`src/rtl/uart_boot_loader.sv`:
```
// UART (8N1) boot loader: receives a length-prefixed program image and writes it
// word-by-word into RAM, holding the CPU in reset until the image is complete.
module uart_boot_loader #(
    parameter int          CLKS_PER_BIT = 868,
    parameter logic [31:0] BASE_ADDR    = 32'h0000_0000,
    parameter int          MAX_WORDS    = 4096
) (
    input  logic        clk,
    input  logic        rst,
    input  logic        rx_i,
    output logic [31:0] mem_addr_o,
    output logic        mem_rstrb_o,
    output logic [3:0]  mem_wmask_o,
    output logic [31:0] mem_wdata_o,
    output logic        cpu_rst_o,
    output logic        done_o,
    output logic        error_o
);

    localparam int          CW        = $clog2(CLKS_PER_BIT);
    localparam logic [CW-1:0] BIT_LAST  = CW'(CLKS_PER_BIT - 1);
    localparam logic [CW-1:0] HALF_LAST = CW'(CLKS_PER_BIT / 2 - 1);
    localparam logic [31:0] MAX_W     = 32'(MAX_WORDS);

    typedef enum logic [1:0] {RX_IDLE, RX_START, RX_DATA, RX_STOP} rx_state_t;
    typedef enum logic [2:0] {L_LEN, L_DATA, L_WRITE, L_DONE, L_ERROR} ld_state_t;

    logic          rx_meta;
    logic          rxs;
    rx_state_t     rx_state;
    logic [CW-1:0] clk_cnt;
    logic [2:0]    bit_idx;
    logic [7:0]    rx_shift;
    logic          byte_valid;
    logic          frame_err;

    ld_state_t     ld_state;
    logic [31:0]   shreg;
    logic [1:0]    byte_cnt;
    logic [31:0]   word_idx;
    logic [31:0]   word_total;
    logic [31:0]   assembled;

    assign mem_rstrb_o = 1'b0;
    // Bytes arrive LSB-first, so each new byte enters at the top of the shifter.
    assign assembled   = {rx_shift, shreg[31:8]};

    always_ff @(posedge clk) begin
        if (rst) begin
            rx_meta <= 1'b1;
            rxs     <= 1'b1;
        end else begin
            rx_meta <= rx_i;
            rxs     <= rx_meta;
        end
    end

    always_ff @(posedge clk) begin
        if (rst) begin
            rx_state   <= RX_IDLE;
            clk_cnt    <= '0;
            bit_idx    <= '0;
            rx_shift   <= '0;
            byte_valid <= 1'b0;
            frame_err  <= 1'b0;
        end else begin
            byte_valid <= 1'b0;
            frame_err  <= 1'b0;
            case (rx_state)
                RX_IDLE: begin
                    clk_cnt <= '0;
                    if (!rxs) rx_state <= RX_START;
                end
                RX_START: begin
                    if (clk_cnt == HALF_LAST) begin
                        clk_cnt  <= '0;
                        bit_idx  <= '0;
                        rx_state <= rxs ? RX_IDLE : RX_DATA;
                    end else begin
                        clk_cnt <= clk_cnt + 1'b1;
                    end
                end
                RX_DATA: begin
                    if (clk_cnt == BIT_LAST) begin
                        clk_cnt  <= '0;
                        rx_shift <= {rxs, rx_shift[7:1]};
                        bit_idx  <= bit_idx + 1'b1;
                        if (bit_idx == 3'd7) rx_state <= RX_STOP;
                    end else begin
                        clk_cnt <= clk_cnt + 1'b1;
                    end
                end
                RX_STOP: begin
                    if (clk_cnt == BIT_LAST) begin
                        clk_cnt    <= '0;
                        byte_valid <= rxs;
                        frame_err  <= !rxs;
                        rx_state   <= RX_IDLE;
                    end else begin
                        clk_cnt <= clk_cnt + 1'b1;
                    end
                end
                default: rx_state <= RX_IDLE;
            endcase
        end
    end

    always_ff @(posedge clk) begin
        if (rst) begin
            ld_state    <= L_LEN;
            shreg       <= '0;
            byte_cnt    <= '0;
            word_idx    <= '0;
            word_total  <= '0;
            mem_wmask_o <= '0;
            mem_addr_o  <= BASE_ADDR;
            mem_wdata_o <= '0;
            cpu_rst_o   <= 1'b1;
            done_o      <= 1'b0;
            error_o     <= 1'b0;
        end else begin
            mem_wmask_o <= '0;
            case (ld_state)
                L_LEN: begin
                    if (frame_err) begin
                        ld_state <= L_ERROR;
                        error_o  <= 1'b1;
                    end else if (byte_valid) begin
                        shreg    <= assembled;
                        byte_cnt <= byte_cnt + 1'b1;
                        if (byte_cnt == 2'd3) begin
                            if (assembled == '0) begin
                                ld_state  <= L_DONE;
                                cpu_rst_o <= 1'b0;
                                done_o    <= 1'b1;
                            end else if (assembled > MAX_W) begin
                                ld_state <= L_ERROR;
                                error_o  <= 1'b1;
                            end else begin
                                word_total <= assembled;
                                ld_state   <= L_DATA;
                            end
                        end
                    end
                end
                L_DATA: begin
                    if (frame_err) begin
                        ld_state <= L_ERROR;
                        error_o  <= 1'b1;
                    end else if (byte_valid) begin
                        shreg    <= assembled;
                        byte_cnt <= byte_cnt + 1'b1;
                        if (byte_cnt == 2'd3) begin
                            // Outputs are registered, so the strobe lands in the WRITE cycle.
                            mem_wmask_o <= 4'hF;
                            mem_addr_o  <= BASE_ADDR + (word_idx << 2);
                            mem_wdata_o <= assembled;
                            ld_state    <= L_WRITE;
                        end
                    end
                end
                L_WRITE: begin
                    word_idx <= word_idx + 32'd1;
                    if (word_idx + 32'd1 == word_total) begin
                        ld_state  <= L_DONE;
                        cpu_rst_o <= 1'b0;
                        done_o    <= 1'b1;
                    end else begin
                        ld_state <= L_DATA;
                    end
                end
                default: ;
            endcase
        end
    end

endmodule

```
`config.mk`:
```
export PLATFORM = ihp-sg13g2
export DESIGN_NAME = uart_boot_loader
export DESIGN_NICKNAME = d
export VERILOG_FILES = /design/src/rtl/uart_boot_loader.sv
export SDC_FILE = /design/constraint.sdc
export NUM_CORES = 1
export LEC_CHECK = 0
export BUFFER_PORTS_ARGS = -buffer_cell sg13g2_buf_4
export CAP_MARGIN = 0
export CORE_UTILIZATION = 55
export DETAILED_ROUTE_END_ITERATION = 8
export MAX_ROUTING_LAYER = Metal4
export PLACE_DENSITY = 0.75
export SETUP_SLACK_MARGIN = 0.5
export SYNTH_ARGS = -nofsm -noshare
export SYNTH_HDL_FRONTEND = slang
export SYNTH_SLANG_ARGS = --single-unit
```
`constraint.sdc`:
```
create_clock -name clk -period 3 [get_ports clk]
set_input_delay 0.3 -clock clk [delete_from_list [all_inputs] [get_ports clk]]
set_output_delay 0.3 -clock clk [all_outputs]
set_load 0.03 [all_outputs]
```
`ihp-sg13g2_excerpts/config.mk`:
```
# Excerpt of ihp-sg13g2/config.mk
# A value set with ?= is a default, which the design's own settings replace.
export DONT_USE_CELLS += \
sg13g2_lgcp_1 \
sg13g2_sighold \
sg13g2_slgcp_1 \
sg13g2_dfrbp_2
export CORE_MARGIN ?= 17.5
export PLACE_DENSITY ?= 0.65
export MIN_ROUTING_LAYER    ?= Metal2
export MAX_ROUTING_LAYER    ?= Metal5
```
`ihp-sg13g2_excerpts/tech.lef`:
```
# Excerpt of ihp-sg13g2/lef/sg13g2_tech.lef
LAYER Metal1
  TYPE ROUTING ;
  DIRECTION HORIZONTAL ;
  PITCH 0.42 ;
  WIDTH 0.16 ;
END Metal1
LAYER Metal2
  TYPE ROUTING ;
  DIRECTION VERTICAL ;
  PITCH 0.48 ;
  WIDTH 0.20 ;
END Metal2
LAYER Metal3
  TYPE ROUTING ;
  DIRECTION HORIZONTAL ;
  PITCH 0.42 ;
  WIDTH 0.20 ;
END Metal3
LAYER Metal4
  TYPE ROUTING ;
  DIRECTION VERTICAL ;
  PITCH 0.48 ;
  WIDTH 0.20 ;
END Metal4
LAYER Metal5
  TYPE ROUTING ;
  DIRECTION HORIZONTAL ;
  PITCH 0.42 ;
  WIDTH 0.20 ;
END Metal5
# Excerpt of ihp-sg13g2/lef/sg13g2_stdcell.lef
SITE CoreSite
  CLASS CORE ;
  SIZE 0.48 BY 3.78 ;
END CoreSite
```
`ihp-sg13g2_excerpts/setRC.tcl`:
```
# Excerpt of ihp-sg13g2/setRC.tcl
# Resistance in kohm and capacitance in pF, per um of wire. Final timing uses extracted values instead.
set_layer_rc -layer Metal2 -resistance 2.53519E-03 -capacitance 1.69121E-04
set_layer_rc -layer Metal3 -resistance 1.54329E-03 -capacitance 1.82832E-04
set_layer_rc -layer Metal4 -resistance 6.31424E-04 -capacitance 1.66454E-04
set_layer_rc -layer Metal5 -resistance 6.84051E-04 -capacitance 8.57431E-05
set_wire_rc -signal -resistance 2.07259E-03 -capacitance 1.73072E-04
set_wire_rc -clock -resistance 2.48603E-03 -capacitance 1.44812E-04
```
`ihp-sg13g2_excerpts/cells.lib`:
```
/* Excerpt of the cell library that the flow read, with its values unchanged. Cells: for some kinds
   of gate, the type with the most instances after synthesis of the first run. Some cells of the
   worst setup path after synthesis of the first run are included. Delay tables are given for some
   arcs of that path, cut to the rows and columns near its slews and loads. Where several tables fit
   an arc's edges, the slowest sets its delay; tables that set no delay on this path are left out.
   Further tables are examples, with their first few index points only. Everything else is left out.
   */
/* ihp-sg13g2/lib/sg13g2_stdcell_typ_1p20V_25C.lib */
library (sg13g2_stdcell_typ_1p20V_25C) {
  delay_model : table_lookup;
  capacitive_load_unit (1,pf);
  leakage_power_unit : "1pW";
  time_unit : "1ns";
  voltage_unit : "1V";
  nom_temperature : 25;
  nom_voltage : 1.2;
  operating_conditions (sg13g2_stdcell_typ_1p20V_25C) {
    process : 1;
    temperature : 25;
    voltage : 1.2;
  }
  lu_table_template (TIMING_DELAY_7x7ds1) {
    variable_1 : input_net_transition;
    variable_2 : total_output_net_capacitance;
  }
  power_lut_template (passive_POWER_7x1ds1) {
    variable_1 : input_transition_time;
  }
  cell (sg13g2_a21oi_1) {
    area : 9.072;
    cell_leakage_power : 114.477;
    pin (Y) {
      direction : "output";
      function : "!((A1*A2)+B1)";
      max_capacitance : 0.3;
    }
    pin (A1) {
      direction : "input";
      capacitance : 0.00301392;
    }
    pin (A2) {
      direction : "input";
      capacitance : 0.00304949;
    }
    pin (B1) {
      direction : "input";
      capacitance : 0.00287829;
    }
  }
  cell (sg13g2_buf_1) {
    area : 7.2576;
    cell_leakage_power : 110.317;
    pin (X) {
      direction : "output";
      function : "A";
      max_capacitance : 0.3;
    }
    pin (A) {
      direction : "input";
      capacitance : 0.00226339;
    }
  }
  cell (sg13g2_buf_4) {
    area : 14.5152;
    pin (X) {
      direction : "output";
      function : "A";
      max_capacitance : 1.2;
      timing () {
        related_pin : "A";
        timing_sense : positive_unate;
        timing_type : combinational;
        cell_fall (TIMING_DELAY_7x7ds1) {
          index_1 ("0.0186, 0.0966");
          index_2 ("0.001, 0.0936");
          values ( \
            "0.0624446, 0.126646", \
            "0.0998451, 0.165055" \
          );
        }
      }
    }
    pin (A) {
      direction : "input";
      capacitance : 0.00370215;
    }
  }
  cell (sg13g2_dfrbpq_1) {
    area : 48.9888;
    cell_leakage_power : 510.516;
    pin (Q) {
      direction : "output";
      function : "IQ";
      max_capacitance : 0.3;
      timing () {
        related_pin : "CLK";
        timing_sense : non_unate;
        timing_type : rising_edge;
        cell_rise (TIMING_DELAY_7x7ds1) {
          index_1 ("0.0186, 0.0966");
          index_2 ("0.001, 0.0234, 0.039");
          values ( \
            "0.156312, 0.221556, 0.264872", \
            "0.193883, 0.259702, 0.303134" \
          );
        }
      }
    }
    pin (CLK) {
      direction : "input";
      capacitance : 0.00276968;
      internal_power () {
        rise_power (passive_POWER_7x1ds1) {
          index_1 ("0.0186, 0.0966, 0.174");
          values ( \
            "0.0110468, 0.0106605, 0.0106869" \
          );
        }
      }
    }
    pin (D) {
      direction : "input";
      capacitance : 0.00141962;
    }
    pin (RESET_B) {
      direction : "input";
      capacitance : 0.00508666;
    }
    ff (IQ,IQN) {
      clear : "RESET_B'";
      clocked_on : "CLK";
      next_state : "D";
    }
  }
  cell (sg13g2_mux2_1) {
    area : 18.144;
    pin (X) {
      direction : "output";
      function : "(!S*A0)+(S*A1)";
      max_capacitance : 0.3;
      timing () {
        related_pin : "S";
        timing_sense : negative_unate;
        timing_type : combinational;
        when : "(A0 * !A1)";
        cell_fall (TIMING_DELAY_7x7ds1) {
          index_1 ("0.174, 0.3294");
          index_2 ("0.001, 0.0234, 0.039");
          values ( \
            "0.193266, 0.259153, 0.295551", \
            "0.223782, 0.289763, 0.326061" \
          );
        }
      }
    }
    pin (A0) {
      direction : "input";
      capacitance : 0.00278055;
    }
    pin (A1) {
      direction : "input";
      capacitance : 0.00288461;
    }
    pin (S) {
      direction : "input";
      capacitance : 0.00505031;
    }
  }
  cell (sg13g2_nand2_1) {
    area : 7.2576;
    cell_leakage_power : 81.2456;
    pin (Y) {
      direction : "output";
      function : "!(A*B)";
      max_capacitance : 0.3;
    }
    pin (A) {
      direction : "input";
      capacitance : 0.00288593;
    }
    pin (B) {
      direction : "input";
      capacitance : 0.00297812;
    }
  }
  cell (sg13g2_nand4_1) {
    area : 10.8864;
    pin (Y) {
      direction : "output";
      function : "!(A*B*C*D)";
      max_capacitance : 0.3;
      timing () {
        related_pin : "D";
        timing_sense : negative_unate;
        timing_type : combinational;
        cell_fall (TIMING_DELAY_7x7ds1) {
          index_1 ("0.0186, 0.0966");
          index_2 ("0.001, 0.0234");
          values ( \
            "0.0829563, 0.26089", \
            "0.108794, 0.289985" \
          );
        }
      }
    }
    pin (A) {
      direction : "input";
      capacitance : 0.00287103;
    }
    pin (B) {
      direction : "input";
      capacitance : 0.00301034;
    }
    pin (C) {
      direction : "input";
      capacitance : 0.00302907;
    }
    pin (D) {
      direction : "input";
      capacitance : 0.00299934;
    }
  }
  cell (sg13g2_nor4_2) {
    area : 21.7728;
    pin (Y) {
      direction : "output";
      function : "!(A+B+C+D)";
      max_capacitance : 0.6;
      timing () {
        related_pin : "B";
        timing_sense : negative_unate;
        timing_type : combinational;
        cell_rise (TIMING_DELAY_7x7ds1) {
          index_1 ("0.0186, 0.0966");
          index_2 ("0.001, 0.0468");
          values ( \
            "0.106402, 0.381209", \
            "0.131772, 0.407908" \
          );
        }
      }
    }
    pin (A) {
      direction : "input";
      capacitance : 0.00575888;
    }
    pin (B) {
      direction : "input";
      capacitance : 0.00571716;
    }
    pin (C) {
      direction : "input";
      capacitance : 0.00567206;
    }
    pin (D) {
      direction : "input";
      capacitance : 0.00553397;
    }
  }
  cell (sg13g2_or4_1) {
    area : 14.5152;
    pin (X) {
      direction : "output";
      function : "(A+B+C+D)";
      max_capacitance : 0.3;
      timing () {
        related_pin : "B";
        timing_sense : positive_unate;
        timing_type : combinational;
        cell_fall (TIMING_DELAY_7x7ds1) {
          index_1 ("0.0966, 0.174, 0.3294, 0.6408");
          index_2 ("0.001, 0.0234");
          values ( \
            "0.207851, 0.294941", \
            "0.227657, 0.315357", \
            "0.258387, 0.349032", \
            "0.302247, 0.398725" \
          );
        }
      }
    }
    pin (A) {
      direction : "input";
      capacitance : 0.00258785;
    }
    pin (B) {
      direction : "input";
      capacitance : 0.00249715;
    }
    pin (C) {
      direction : "input";
      capacitance : 0.00246439;
    }
    pin (D) {
      direction : "input";
      capacitance : 0.00238229;
    }
  }
}
```
* After elaboration in Yosys (flattened, before gate mapping) *
Cells that the tools add are included.

storage, ports and cells
  register bits after elaboration = 197
  input bits = 3
  output and inout bits = 72
  logic and storage cells = 122

operators by class
  add/sub/neg operators = 4
  $lt $le $gt $ge = 1
  equal/unequal tests = 27
  mux-type cells = 43
  bitwise operators = 7
  reduce and logical (&&, ||, !) cells = 21

operator list
  kind                     number
  $add A32 B1 Y32 const B  1
  $eq A32 B32 Y1           1
  $gt A32 B13 Y1 const B   1
  $logic_not A32 Y1        1
  $mux W3                  10
  $pmux W10 S3             1
  $ne A2 B2 Y1 const B     11
  $mux W10                 2
  $ne A3 B3 Y1 const B     6
  $reduce_and A6 Y1        3
  $mux W1                  16
  $mux W2                  7
  $add A10 B1 Y10 const B  1
  $eq A10 B10 Y1 const B   1
  $eq A10 B9 Y1 const B    1
  $reduce_and A5 Y1        2
  $pmux W3 S3              1
  $pmux W2 S4              1
  $not A1 Y1               7
  $eq A2 B2 Y1 const B     3
  $pmux W1 S2              3
  $pmux W3 S2              1
  $reduce_and A3 Y1        2
  $reduce_bool A2 Y1       3
  other kinds (16)         17

* Depth between registers and ports, before layout *
Gate-level depths: netlist of the first run.

  depth in word-level cells = 7
  mapped depth = 11
  gate-level depth less buffers = 8

* Least setup slack after synthesis of the first run *
No wires, ideal clock.

  path type = reg-to-reg
  start = register word_idx[8]
  end = register ld_state[1]
  library setup time = 0.139 ns
  arrival = 1.745 ns
  required time = 2.861 ns
  setup slack = 1.116 ns
  stages on the path, launching flop included = 11
  buffers on the path = 2
  period minus slack after synthesis = 1.884 ns
  path through = dfrbpq_1 -> buf_8 -> nand4_1 -> or4_1 -> buf_4 -> nor4_1 -> mux2_1 -> nor2b_1 -> nor4_2 -> nand4_1 -> a221oi_1

on the way
  longest elaborated chain between the ends = 4

ends and longest elaborated chain
  item                    RTL line  text
  start, declared         40        logic [31:0] word_idx;
  start signal, assigned  163       word_idx <= word_idx + 32'd1;
  $add A32 B1 Y32         164       if (word_idx + 32'd1 == word_total) begin
  $eq A32 B32 Y1          164
  $mux W2                 164
  $pmux W3 S3             123       case (ld_state)
  end signal, assigned    126       ld_state <= L_ERROR;
  end signal, assigned    165       ld_state <= L_DONE;
  end signal, assigned    169       ld_state <= L_DATA;
  end, declared           37        ld_state_t ld_state;

Every way passes these cells.
A chain may end at the register's enable or synchronous reset.

* Worst setup path after layout of the first run *
  start = register word_idx[6]
  end = register ld_state[1]

The elaborated chain is that of the path after synthesis.

* The excerpt's cells in the synthesized netlist of the first run *
instances and area
  cell type                      number  area of all instances (um^2)
  nand2_1                        233     1691.0
  dfrbpq_1                       186     9111.9
  a21oi_1                        111     1007.0
  buf_1                          75      544.3
  mux2_1                         19      344.7
  nand4_1                        19      206.8
  nor4_2                         3       65.3
  or4_1                          3       43.5
  buf_4                          1       14.5
  types not in the excerpt (25)  370     3877.3
  total                          1020    16906.5

* Slew, load and delay along the worst setup path after synthesis of the first run *
No wires, ideal clock.

launch
  path type = reg-to-reg
  launch clock arrival = 0.0000 ns

arcs
  cell type  arc       edges         slew at the input (ns)  load (pF)  cell delay (ns)  output arrival (ns)
  dfrbpq_1   CLK -> Q  rise -> rise  0.0000                  0.0087     0.1698           0.1698
  buf_8      A -> X    rise -> rise  0.0467                  0.0252     0.0790           0.2488
  nand4_1    D -> Y    rise -> fall  0.0273                  0.0167     0.2107           0.4595
  or4_1      B -> X    fall -> fall  0.2145                  0.0036     0.2457           0.7052
  buf_4      A -> X    fall -> fall  0.0455                  0.0267     0.0932           0.7984
  nor4_1     A -> Y    fall -> rise  0.0359                  0.0082     0.2072           1.0057
  mux2_1     S -> X    rise -> fall  0.2015                  0.0022     0.2023           1.2080
  nor2b_1    B_N -> Y  fall -> fall  0.0342                  0.0057     0.0771           1.2850
  nor4_2     B -> Y    fall -> rise  0.0378                  0.0031     0.1254           1.4104
  nand4_1    D -> Y    rise -> fall  0.0918                  0.0087     0.1696           1.5800
  a221oi_1   A2 -> Y   fall -> rise  0.1417                  0.0014     0.1646           1.7446

end of the path
  arrival = 1.7446 ns
  required time = 2.8608 ns
  setup slack = 1.1162 ns

==> impl_metrics.ini, run 1 <==
[run_status]
outcome = finished, violations left
violations = max-fanout violations

[sta]
clock_skew_ns = 0.00469
tns_ns = 0
max_freq_mhz = 433
fin_ws_ns = 0.693
rsz0062_at_grt = no
finalSetupViolations = 0
fanout_violations = 1
tightest_slew_ns = 0.491
max_slew_margin_pct = 80.4
slew_violations = 0
fin_crit_ns = 2.31
hold_viol_final = 0
fin_crit_sh_pct = 76.9

[logic_synthesis]
yosysSeqAreaShare_pct = 53.9
synthesis.instances = 1020
ys_types = 34
ys.warnings.count = 1
synth_seq_cells = 186
synth.cell_area_sq_mm = 0.0169
synth_top_cell_area_share_pct = 53.9
synth_largest_area_cell = dfrbpq_1
syn_avg_cell_area_sq_um = 16.6
ys_top_cells_by_area = dfrbpq_1, nand2_1, a21oi_1

[flow_run]
maxCapViolations = 0

[routing]
via_per_inst = 5.55
drtIter0Drc = 405
vias = 7270
drtAntennaViolNets = 0
avgRoutedWirePerCell_microns = 22.0
drt-total-wl_mm = 28.8
firstDrtPassIters = 5
drc = 0

[min_path]
min_path_cells = 2
hp-class = in -> reg
whs_endpoint = rx_meta$_SDFF_PP1_
hp-start = rx_i

[clock_network]
numCtsBuffers = 49
post_cts_resized = 0
h-tree-depth = 5
holdBufCountCts = 0
cts_sinks = 186
path_clk_slew_ns = 0.03
root_buffer = buf_8
clk_path_buf_depth = 3
cts_tree = done
clock_latency_ns = 0.37

[floorplan]
dieHeight_microns = 210
taps = 0
initial_core_util_pct = 55.6
die_x_microns = 210
dieArea_sq_mm = 0.0442
boundaryPins = 75
rows = 46
core_area_sq_mm = 0.0304

[grt]
grt_pass1_wl_mm = 46.7
grt_max_degree = 17
grt_pass1_vias = 7386
grt.total_usage_pct = 12.3
antenna_found_initial = 0
grt_overflow = 0

[placed_design]
globalplace.congestion = 0.612
port_buffers = 71
place_ws_ns = 0.635
place_area_sq_mm = 0.0189
dpl.hpwl_mm = 22.2

[worst_setup_path]
critPathRequiredTime_ns = 3.22
cp-start-kind = register
end_kind = register
critPathKind = reg -> reg
rr_endpoint = ld_state[1]$_SDFFE_PP0P_
r2r_start = word_idx[6]$_SDFFE_PP0P_
cp.arrival_ns = 2.53
critical_path.max_fanout = 6
rr_worst_depth = 8
r2r_slack_ns = 0.69

[pwr]
ir_worst_vdd_mv = 4.98
power_leakage_nw = 730
fin_total_pwr_w = 0.00577
p_per_area_mw_per_mm2 = 281

[finish]
syn_to_final_growth_pct = 21.2
antennaDiodeCount = 0
finalInstanceArea_sq_mm = 0.0205
drive_above_1_share_pct = 9.63
finalNetCount = 1308
[kinds of logic after synthesis]
| family | after synthesis | share of synthesized area [%] |
|---|---|---|
| flops | 186 | 53.9 |
| xor+xnor | 77 | 6.61 |
| simple gates | 482 | 24.0 |
| other cells | 2 | 0.0859 |
| mux | 19 | 2.04 |
| compound gates | 137 | 7.62 |
| buf+inv | 117 | 5.74 |
[synthesized netlist by cell type, drive strengths merged]
cell    number
nor3        20
nand3       22
nand3b       6
nor2b        8
nand2      233
or2          4
o21ai       15
mux2        19
nand4       19
a21oi      111
nor2        76
a22oi        2
inv         21
and4        10
xor2        38
a221oi       5
or4          3
and2        38
buf         96
tielo        1
or3          2
nand2b       7
a21o         4
dfrbpq     186
xnor2       39
and3         4
tiehi        1
nor4        30
[layout by cell type, fill, tap and decap left out, types with 8 or more instances in the layout]
master	count
nand3_1	22
mux2_1	19
buf_8	33
tiehi	186
buf_1	71
nor2b_1	8
and2_1	38
dfrbpq_1	186
o21ai_1	15
buf_16	16
xor2_1	38
nor2_1	75
and4_1	10
nand2_1	233
a21oi_1	111
nor4_1	27
nand4_1	19
inv_1	27
xnor2_1	39
buf_4	71
nor3_1	19
[registers in the layout, indices dropped and copies added (netlist names), 2 cells and up]
register / count
rx_state: 2
bit_idx: 3
mem_addr_o: 30
rx_shift: 8
mem_wdata_o: 32
clk_cnt: 10
word_idx: 32
word_total: 32
byte_cnt: 2
ld_state: 3
shreg: 24
[worst max-delay path, cell delays in order, from the launching register on]
cell,delay (ns)
dfrbpq_1,0.21
buf_1,0.14
and4_1,0.22
nand4_1,0.35
nor4_1,0.36
mux2_1,0.24
nor4_2,0.15
nand4_1,0.29
a221oi_1,0.21
[power by group]
part / switching [W] / internal, W
Combinational: 0.0000556 / 0.00000885
Sequential: 0.000000890 / 0.00336
Clock: 0.000759 / 0.00159
Total: 0.000816 / 0.00495
[layout make-up]
type | instances | area, sq um
Fill cell | 1479 | 9880
Sequential cell | 186 | 9110
Multi-Input combinational cell | 715 | 6810
Timing Repair Buffer | 143 | 1550
Clock buffer | 49 | 1500
Tie cell | 189 | 1370
Inverter | 21 | 114
Clock inverter | 6 | 32.7
[worst max path at each step]
stage | from | end | slack (ns) | depth (start not counted)
floorplan | word_idx[8]$_SDFFE_PP0P_ | ld_state[1]$_SDFFE_PP0P_ | 1.12 | 10
global placement | word_idx[6]$_SDFFE_PP0P_ | ld_state[1]$_SDFFE_PP0P_ | 0.68 | 9
detailed placement | word_idx[6]$_SDFFE_PP0P_ | ld_state[1]$_SDFFE_PP0P_ | 0.63 | 9
CTS | word_idx[6]$_SDFFE_PP0P_ | ld_state[1]$_SDFFE_PP0P_ | 0.62 | 9
global route | word_idx[6]$_SDFFE_PP0P_ | ld_state[1]$_SDFFE_PP0P_ | 0.53 | 8
finish | word_idx[6]$_SDFFE_PP0P_ | ld_state[1]$_SDFFE_PP0P_ | 0.69 | 8
[per-stage QoR]
step                hold WS, ns  instances  util, %
global placement          0.264       1252     62.4
detailed placement        0.275       1252     62.4
floorplan                 0.254       1207        -
global route             0.0862       1309     67.5
finish                    0.111       1309     67.5
CTS                      0.0939       1307     67.4
[repair_timing]
action / in CTS / in global routing
setup buffers: 0 / 2
endpoints found under the hold margin: 0 / 0
setup endpoints to repair: 0 / 1
[routing by layer]
layer / up-vias / routed length (microns) / global-route usage (%)
Metal1: 3899 / - / -
Metal2: 3221 / 16600 / 24.1
Metal3: 150 / 11400 / 12.4
Metal4: 0 / 874 / 0.241
Metal5: - / 0 / -
No activity file was read; power rests on OpenSTA's default activity.
==> run 2, diff against run 1 <==
--- a/config.mk
+++ b/config.mk
@@ -5,12 +5,13 @@
 export SDC_FILE = /design/constraint.sdc
 export NUM_CORES = 1
 export LEC_CHECK = 0
+export ABC_AREA = 1
 export BUFFER_PORTS_ARGS = -buffer_cell sg13g2_buf_4
 export CAP_MARGIN = 0
-export CORE_UTILIZATION = 55
+export CORE_UTILIZATION = 54
 export DETAILED_ROUTE_END_ITERATION = 8
 export MAX_ROUTING_LAYER = Metal4
-export PLACE_DENSITY = 0.75
+export PLACE_DENSITY = 0.77
 export SETUP_SLACK_MARGIN = 0.5
 export SYNTH_ARGS = -nofsm -noshare
 export SYNTH_HDL_FRONTEND = slang
==> constraint.sdc (replaced) <==
create_clock -name clk -period 2.1 [get_ports clk]
set_input_delay 0.21 -clock clk [delete_from_list [all_inputs] [get_ports clk]]
set_output_delay 0.21 -clock clk [all_outputs]
set_load 0.03 [all_outputs]
==> run 2 against run 1 <==
Effect of this change: the run ends with max-fanout violations, negative setup slack unresolved; synthesized area decreased by 1.6%; combinational power increased to 2.5 times the previous value; sequential cell count unchanged; sequential share of layout area decreased by 2.4 points; sequential power increased by 43%; first-iteration DRC count decreased by 11%; worst setup slack got worse by 0.71 ns; fmax increased by 8.8%; synthesized cell count increased by 6.3%; utilization increased by 3.9 points; critical path type unchanged.
==> impl_metrics.ini, run 2 <==
[logic_synthesis]
synthTopCellsByCount = dfrbpq_1, inv_1, a21oi_1
synthFlopType = dfrbpq_1
yosysSeqAreaShare_pct = 54.8
syn_avg_cell_area_sq_um = 15.3
ys.warnings.count = 1
ys_top_cells_by_area = dfrbpq_1, a21oi_1, o21ai_1
synth_top_cell_area_share_pct = 54.8
synth.cell_area_sq_mm = 0.0166
synth_seq_cells = 186
yosysMostFrequentCell = dfrbpq_1
synthesis.instances = 1084
ys_types = 31
synth_largest_area_cell = dfrbpq_1

[placed_design]
place_ws_ns = -0.0609
dp.cells = 1360
port_buffers = 71
globalplace.congestion = 0.632
dpl.hpwl_mm = 21.7

[routing]
firstDrtPassIters = 4
via_per_inst = 5.39
avgRoutedWirePerCell_microns = 20.3
vias = 8005
drc = 0
drt-total-wl_mm = 30.1
drtAntennaViolNets = 0
drtIter0Drc = 360

[finish]
final_cells = 1484
finalNetCount = 1482
mostFrequentLayoutCell = tiehi
antennaDiodeCount = 0
final_cell_mix = tiehi, inv_1, dfrbpq_1
top_regs = mem_wdata_o x32, word_idx x32, word_total x32
syn_to_final_growth_pct = 30.6
drive_above_1_share_pct = 17.2

[sta]
rsz0062_at_grt = yes
fanout_violations = 1
fin_ws_ns = -0.0202
fin_crit_sh_pct = 101
max_freq_mhz = 472
whs_ns = 0.103
finalSetupViolations = 2
clock_skew_ns = 0.0103
tightest_slew_ns = 0.471
hold_viol_final = 0
max_slew_margin_pct = 81.2
slew_violations = 0
fin_crit_ns = 2.12

[worst_setup_path]
slowest_stage = dfrbpq_2
critPathKind = reg -> reg
crit_buf_inv = 3
critical_path.max_fanout = 8
end_kind = register
cp.arrival_ns = 2.38
rr_worst_depth = 18
r2r_slack_ns = -0.02
critPathTopFamily = simple AND/OR/NAND/NOR gates
r2r_start = word_idx[0]$_SDFFE_PP0P_
crit_top_cell = nor3_2
cpPeakStageDelay_ns = 0.19
rr_endpoint = done_o$_SDFFE_PP0P_
critPathRequiredTime_ns = 2.36
worstPathCellList = nand2_2 > nor3_2 > nand4_1 > nor3_2 > nand4_1 > buf_2 > nor3_2 > buf_8 > buf_1 > nand3_1 > nand2_1 > nand2b_1 > xnor2_1 > nor2b_2 > nand3_1 > nor2_2 > nor3_2 > nor2b_2
cp-start-kind = register

[pwr]
switching_power_w = 0.00123
power_frac_seq_pct = 57.7
ir_worst_vdd_mv = 10.6
power_leakage_nw = 693
p_per_area_mw_per_mm2 = 384
fin_total_pwr_w = 0.00835
power.share.clock_pct = 40.4
p_int_w = 0.00712
sw_frac_of_total_pct = 14.8
pwr-share-comb_pct = 1.9

[clock_network]
cts_tree = done
h-tree-depth = 5
clock_latency_ns = 0.38
root_buffer = buf_8
numCtsBuffers = 49
cts_sinks = 186
path_clk_slew_ns = 0.03
clk_path_buf_depth = 3

[floorplan]
initial_core_util_pct = 54.6
dieHeight_microns = 211
core_area_sq_mm = 0.0305
die_x_microns = 211
taps = 0
dieArea_sq_mm = 0.0443
rows = 46
boundaryPins = 75

[min_path]
hp-class = in -> reg
hp-start = rst
min_path_cells = 3
whs_endpoint = clk_cnt[1]$_SDFF_PP0_

[grt]
grt-busiest-layer = Metal2
use_metal4_pct = 0.150
grt_max_degree = 17
antenna_found_initial = 0
grt_pass1_vias = 8046
grt.total_usage_pct = 12.3
grt_overflow = 0
grt_util_metal3_pct = 14.2
use_metal2_pct = 21.9
grt_pass1_wl_mm = 47.7

[run_status]
violations = max-fanout violations, negative setup slack
outcome = finished, violations left

[flow_run]
maxCapViolations = 0
[run 2: power groups by stage]
stage / logic (W) / clock network [W] / registers (W)
6_report: 0.000162 / 0.00337 / 0.00482
2_1_floorplan: 0.000123 / 0 / 0.00485
5_1_grt: 0.000185 / 0.00357 / 0.00482
3_5_place_dp: 0.000149 / 0 / 0.00486
3_3_place_gp: 0.000146 / 0 / 0.00486
4_1_cts: 0.000153 / 0.00341 / 0.00482
[run 2: stage by stage]
stage | setup TNS, ns | util, % | cell area, sq um
6_report | -0.0238 | 71.3 | 21700
5_1_grt | -0.624 | 71.3 | 21700
4_1_cts | 0 | 69.3 | 21100
3_5_place_dp | -0.178 | 62.8 | 19100
3_3_place_gp | 0 | 62.8 | 19100
2_1_floorplan | 0 | - | 18000
[run 2: timing repair]
action,4_1_cts,5_1_grt
hold endpoints to repair,5,0
setup endpoints to repair,49,89
resized for setup,36,60
hold buffers,2,0
setup buffers,26,40
pin swaps,20,35
[run 2: worst max-delay path by stage]
stage / from / endpoint / slack [ns] / depth (start not counted)
6_report: word_idx[0]$_SDFFE_PP0P_ / done_o$_SDFFE_PP0P_ / -0.02 / 18
5_1_grt: word_idx[0]$_SDFFE_PP0P_ / done_o$_SDFFE_PP0P_ / -0.21 / 18
4_1_cts: word_idx[1]$_SDFFE_PP0P_ / cpu_rst_o$_SDFFE_PP1P_ / 0.04 / 19
3_5_place_dp: word_idx[1]$_SDFFE_PP0P_ / ld_state[1]$_SDFFE_PP0P_ / -0.06 / 16
3_3_place_gp: word_idx[2]$_SDFFE_PP0P_ / ld_state[1]$_SDFFE_PP0P_ / 0.01 / 16
2_1_floorplan: word_idx[0]$_SDFFE_PP0P_ / done_o$_SDFFE_PP0P_ / 0.04 / 19
[run 2: cell families after synthesis]
kind of cell,count (synthesis),share of synthesized area [%]
compound gates,298,16.3
other cells,2,0.0872
flops,186,54.8
xor+xnor,32,2.79
buf+inv,238,8.88
simple gates,328,17.2
[run 2: layout make-up]
class	instances	area, sq um
Clock buffer	50	1510
Clock inverter	6	32.7
Fill cell	1383	8730
Inverter	169	922
Multi-Input combinational cell	658	6350
Sequential cell	186	9140
Tie cell	189	1370
Timing Repair Buffer	226	2400
[run 2: routing by layer]
layer   wire length (microns)  part of all wire (%)  vias to the layer above
Metal2                  15900                    53                     3537
Metal3                  13100                    44                      174
Metal4                   1070                   3.6                        0
Metal5                      0                     0                        -
Metal1                      -                     -                     4294
[run 2: worst reg2reg max path: stages, from the launching register on]
cell and delay [ns]:
dfrbpq_2 0.19, nand2_2 0.06, nor3_2 0.11, nand4_1 0.15, nor3_2 0.14, nand4_1 0.13
buf_2 0.12, nor3_2 0.10, buf_8 0.11, buf_1 0.08, nand3_1 0.13, nand2_1 0.07
nand2b_1 0.09, xnor2_1 0.10, nor2b_2 0.16, nand3_1 0.11, nor2_2 0.07, nor3_2 0.04
nor2b_2 0.04
==> run 3, diff against run 2 <==
--- a/config.mk
+++ b/config.mk
@@ -8,6 +8,7 @@
 export ABC_AREA = 1
 export BUFFER_PORTS_ARGS = -buffer_cell sg13g2_buf_4
 export CAP_MARGIN = 0
+export CORE_ASPECT_RATIO = 0.9
 export CORE_UTILIZATION = 54
 export DETAILED_ROUTE_END_ITERATION = 8
 export MAX_ROUTING_LAYER = Metal4
==> run 3 against run 2 <==
Effect of this change: the flow still finishes with violations (max-fanout violations, negative setup slack); register-to-register slack got worse by 0.06 ns; via count rose by 2.0%; total power barely moved; sequential cell count did not move; first-iteration DRC count rose by 28%; critical endpoint unchanged.
==> impl_metrics.ini, run 3 (same netlist as run 2, synthesis figures left out) <==
[grt]
grt_pass1_wl_mm = 49.4
grt_overflow = 0
grt.total_usage_pct = 12.9
grt_max_degree = 17
antenna_found_initial = 0
grt_pass1_vias = 8060

[pwr]
sw_frac_of_total_pct = 14.8
power_frac_seq_pct = 57.7
power_leakage_nw = 663
p_per_area_mw_per_mm2 = 381
switching_power_w = 0.00124
p_int_w = 0.00712
ir_worst_vdd_mv = 14.3
pwr-share-comb_pct = 1.9
fin_total_pwr_w = 0.00836
power.share.clock_pct = 40.4

[finish]
fill_cells = 1282
syn_to_final_growth_pct = 31.8
finalNetCount = 1493
final-seq-area_sq_mm = 0.00913
top_regs = mem_wdata_o x32, word_idx x32, word_total x32
final_cell_mix = tiehi, dfrbpq_1, inv_1
multi_input_comb_area_sq_mm = 0.00650
antennaDiodeCount = 0
mostFrequentLayoutCell = tiehi
drive_above_1_share_pct = 19.1
finalInstanceArea_sq_mm = 0.0219

[worst_setup_path]
cp.arrival_ns = 2.44
end_kind = register
cp.depth = 20
crit_top_cell = nor3_2
critPathRequiredTime_ns = 2.35
slowest_stage = dfrbpq_2
crit_buf_inv = 5
rr_worst_depth = 20
cp-start-kind = register
critPathTopFamily = simple AND/OR/NAND/NOR gates
worstPathCellList = inv_2 > nor3_2 > nand4_1 > buf_1 > nor3_2 > nand4_1 > nor3_2 > buf_8 > buf_1 > nand4_1 > buf_1 > nand2b_1 > nand2_2 > nand2_2 > nand2_1 > nor2_2 > nand3_1 > nor2_2 > nor3_2 > nor2b_2
critPathKind = reg -> reg
r2r_slack_ns = -0.08
critical_path.max_fanout = 5
cpPeakStageDelay_ns = 0.19

[min_path]
hp-class = in -> reg
min_path_cells = 3

[routing]
drc = 0
drtAntennaViolNets = 0
vias = 8165
drt-total-wl_mm = 31.2
firstDrtPassIters = 5
via_per_inst = 5.46
avgRoutedWirePerCell_microns = 20.9
drtIter0Drc = 462

[sta]
fin_crit_sh_pct = 104
clock_skew_ns = 0.00714
max_slew_margin_pct = 82.8
rsz0062_at_grt = yes
fin_crit_ns = 2.18
tns_ns = -0.287
whs_ns = 0.149
finalSetupViolations = 4
hold_viol_final = 0
slew_violations = 0
fanout_violations = 1
tightest_slew_ns = 0.432
fin_ws_ns = -0.0839
max_freq_mhz = 458

[placed_design]
place_ws_ns = -0.0438
place_area_sq_mm = 0.0192
globalplace.congestion = 0.565
dpl.hpwl_mm = 22.1
port_buffers = 71

[clock_network]
cts_tree = done
cts_sinks = 186
h-tree-depth = 5
clock_latency_ns = 0.37
path_clk_slew_ns = 0.03
clk_path_buf_depth = 3
root_buffer = buf_8
numCtsBuffers = 49

[run_status]
violations = max-fanout violations, negative setup slack
outcome = finished, violations left

[floorplan]
dieArea_sq_mm = 0.0443
rows = 43
dieHeight_microns = 202
boundaryPins = 75
die_x_microns = 220
core_area_sq_mm = 0.0300
initial_core_util_pct = 55.5
taps = 0

[flow_run]
maxCapViolations = 0
## run 3: cell count changes in the layout (fill, tap and decap cells not counted), sizes merged
cell / change
dlygate4sd3: -1
buf: +12
## run 3: worst min-delay path, stage by stage
cell and delay, ns:
buf_4 0.07, buf_1 0.14, a21oi_1 0.06
## run 3: worst paths after layout
path	start	endpoint
min	rst	error_o$_SDFFE_PP0P_
max reg2reg	word_idx[2]$_SDFFE_PP0P_	done_o$_SDFFE_PP0P_
max	word_idx[2]$_SDFFE_PP0P_	done_o$_SDFFE_PP0P_
min reg2reg	rxs$_SDFF_PP1_	frame_err$_SDFF_PP0_
## run 3: per-stage QoR
stage	instances	utilization (%)
after CTS	1463	71.0
final	1495	73.2
after global routing	1495	73.2
after detailed placement	1364	63.9
after global placement	1364	63.9
after floorplan	1271	-
## run 3: area by class of cell
type | count | share of cell area, %
clock buffers | 50 | 6.89
tie cells | 189 | 6.26
clock inverters | 6 | 0.149
flip-flops and latches | 186 | 41.7
repair buffers | 237 | 11.1
inverters | 169 | 4.23
multi-input cells | 658 | 29.7
## run 3: per-layer routing
layer | wire (microns) | GRT usage, % | up-vias
Metal1 | - | - | 4321
Metal2 | 17300 | 24.2 | 3642
Metal3 | 12900 | 14.1 | 202
Metal4 | 925 | 0 | 0
Metal5 | 0 | - | -
## run 3: what timing repair did
item                                    in CTS  in global routing
hold endpoints to repair                     1                  0
pin swaps                                   30                 50
setup buffers                               42                 32
gates resized for setup                     42                 93
hold buffers                                 1                  0
endpoints found under the setup margin      47                 73
## run 3: power by group through the flow
stage	logic, W	clock network (W)	registers [W]
after detailed placement	0.000150	0	0.00486
after floorplan	0.000123	0	0.00485
after CTS	0.000152	0.00340	0.00482
after global placement	0.000146	0	0.00486
final	0.000162	0.00337	0.00482
after global routing	0.000185	0.00355	0.00482
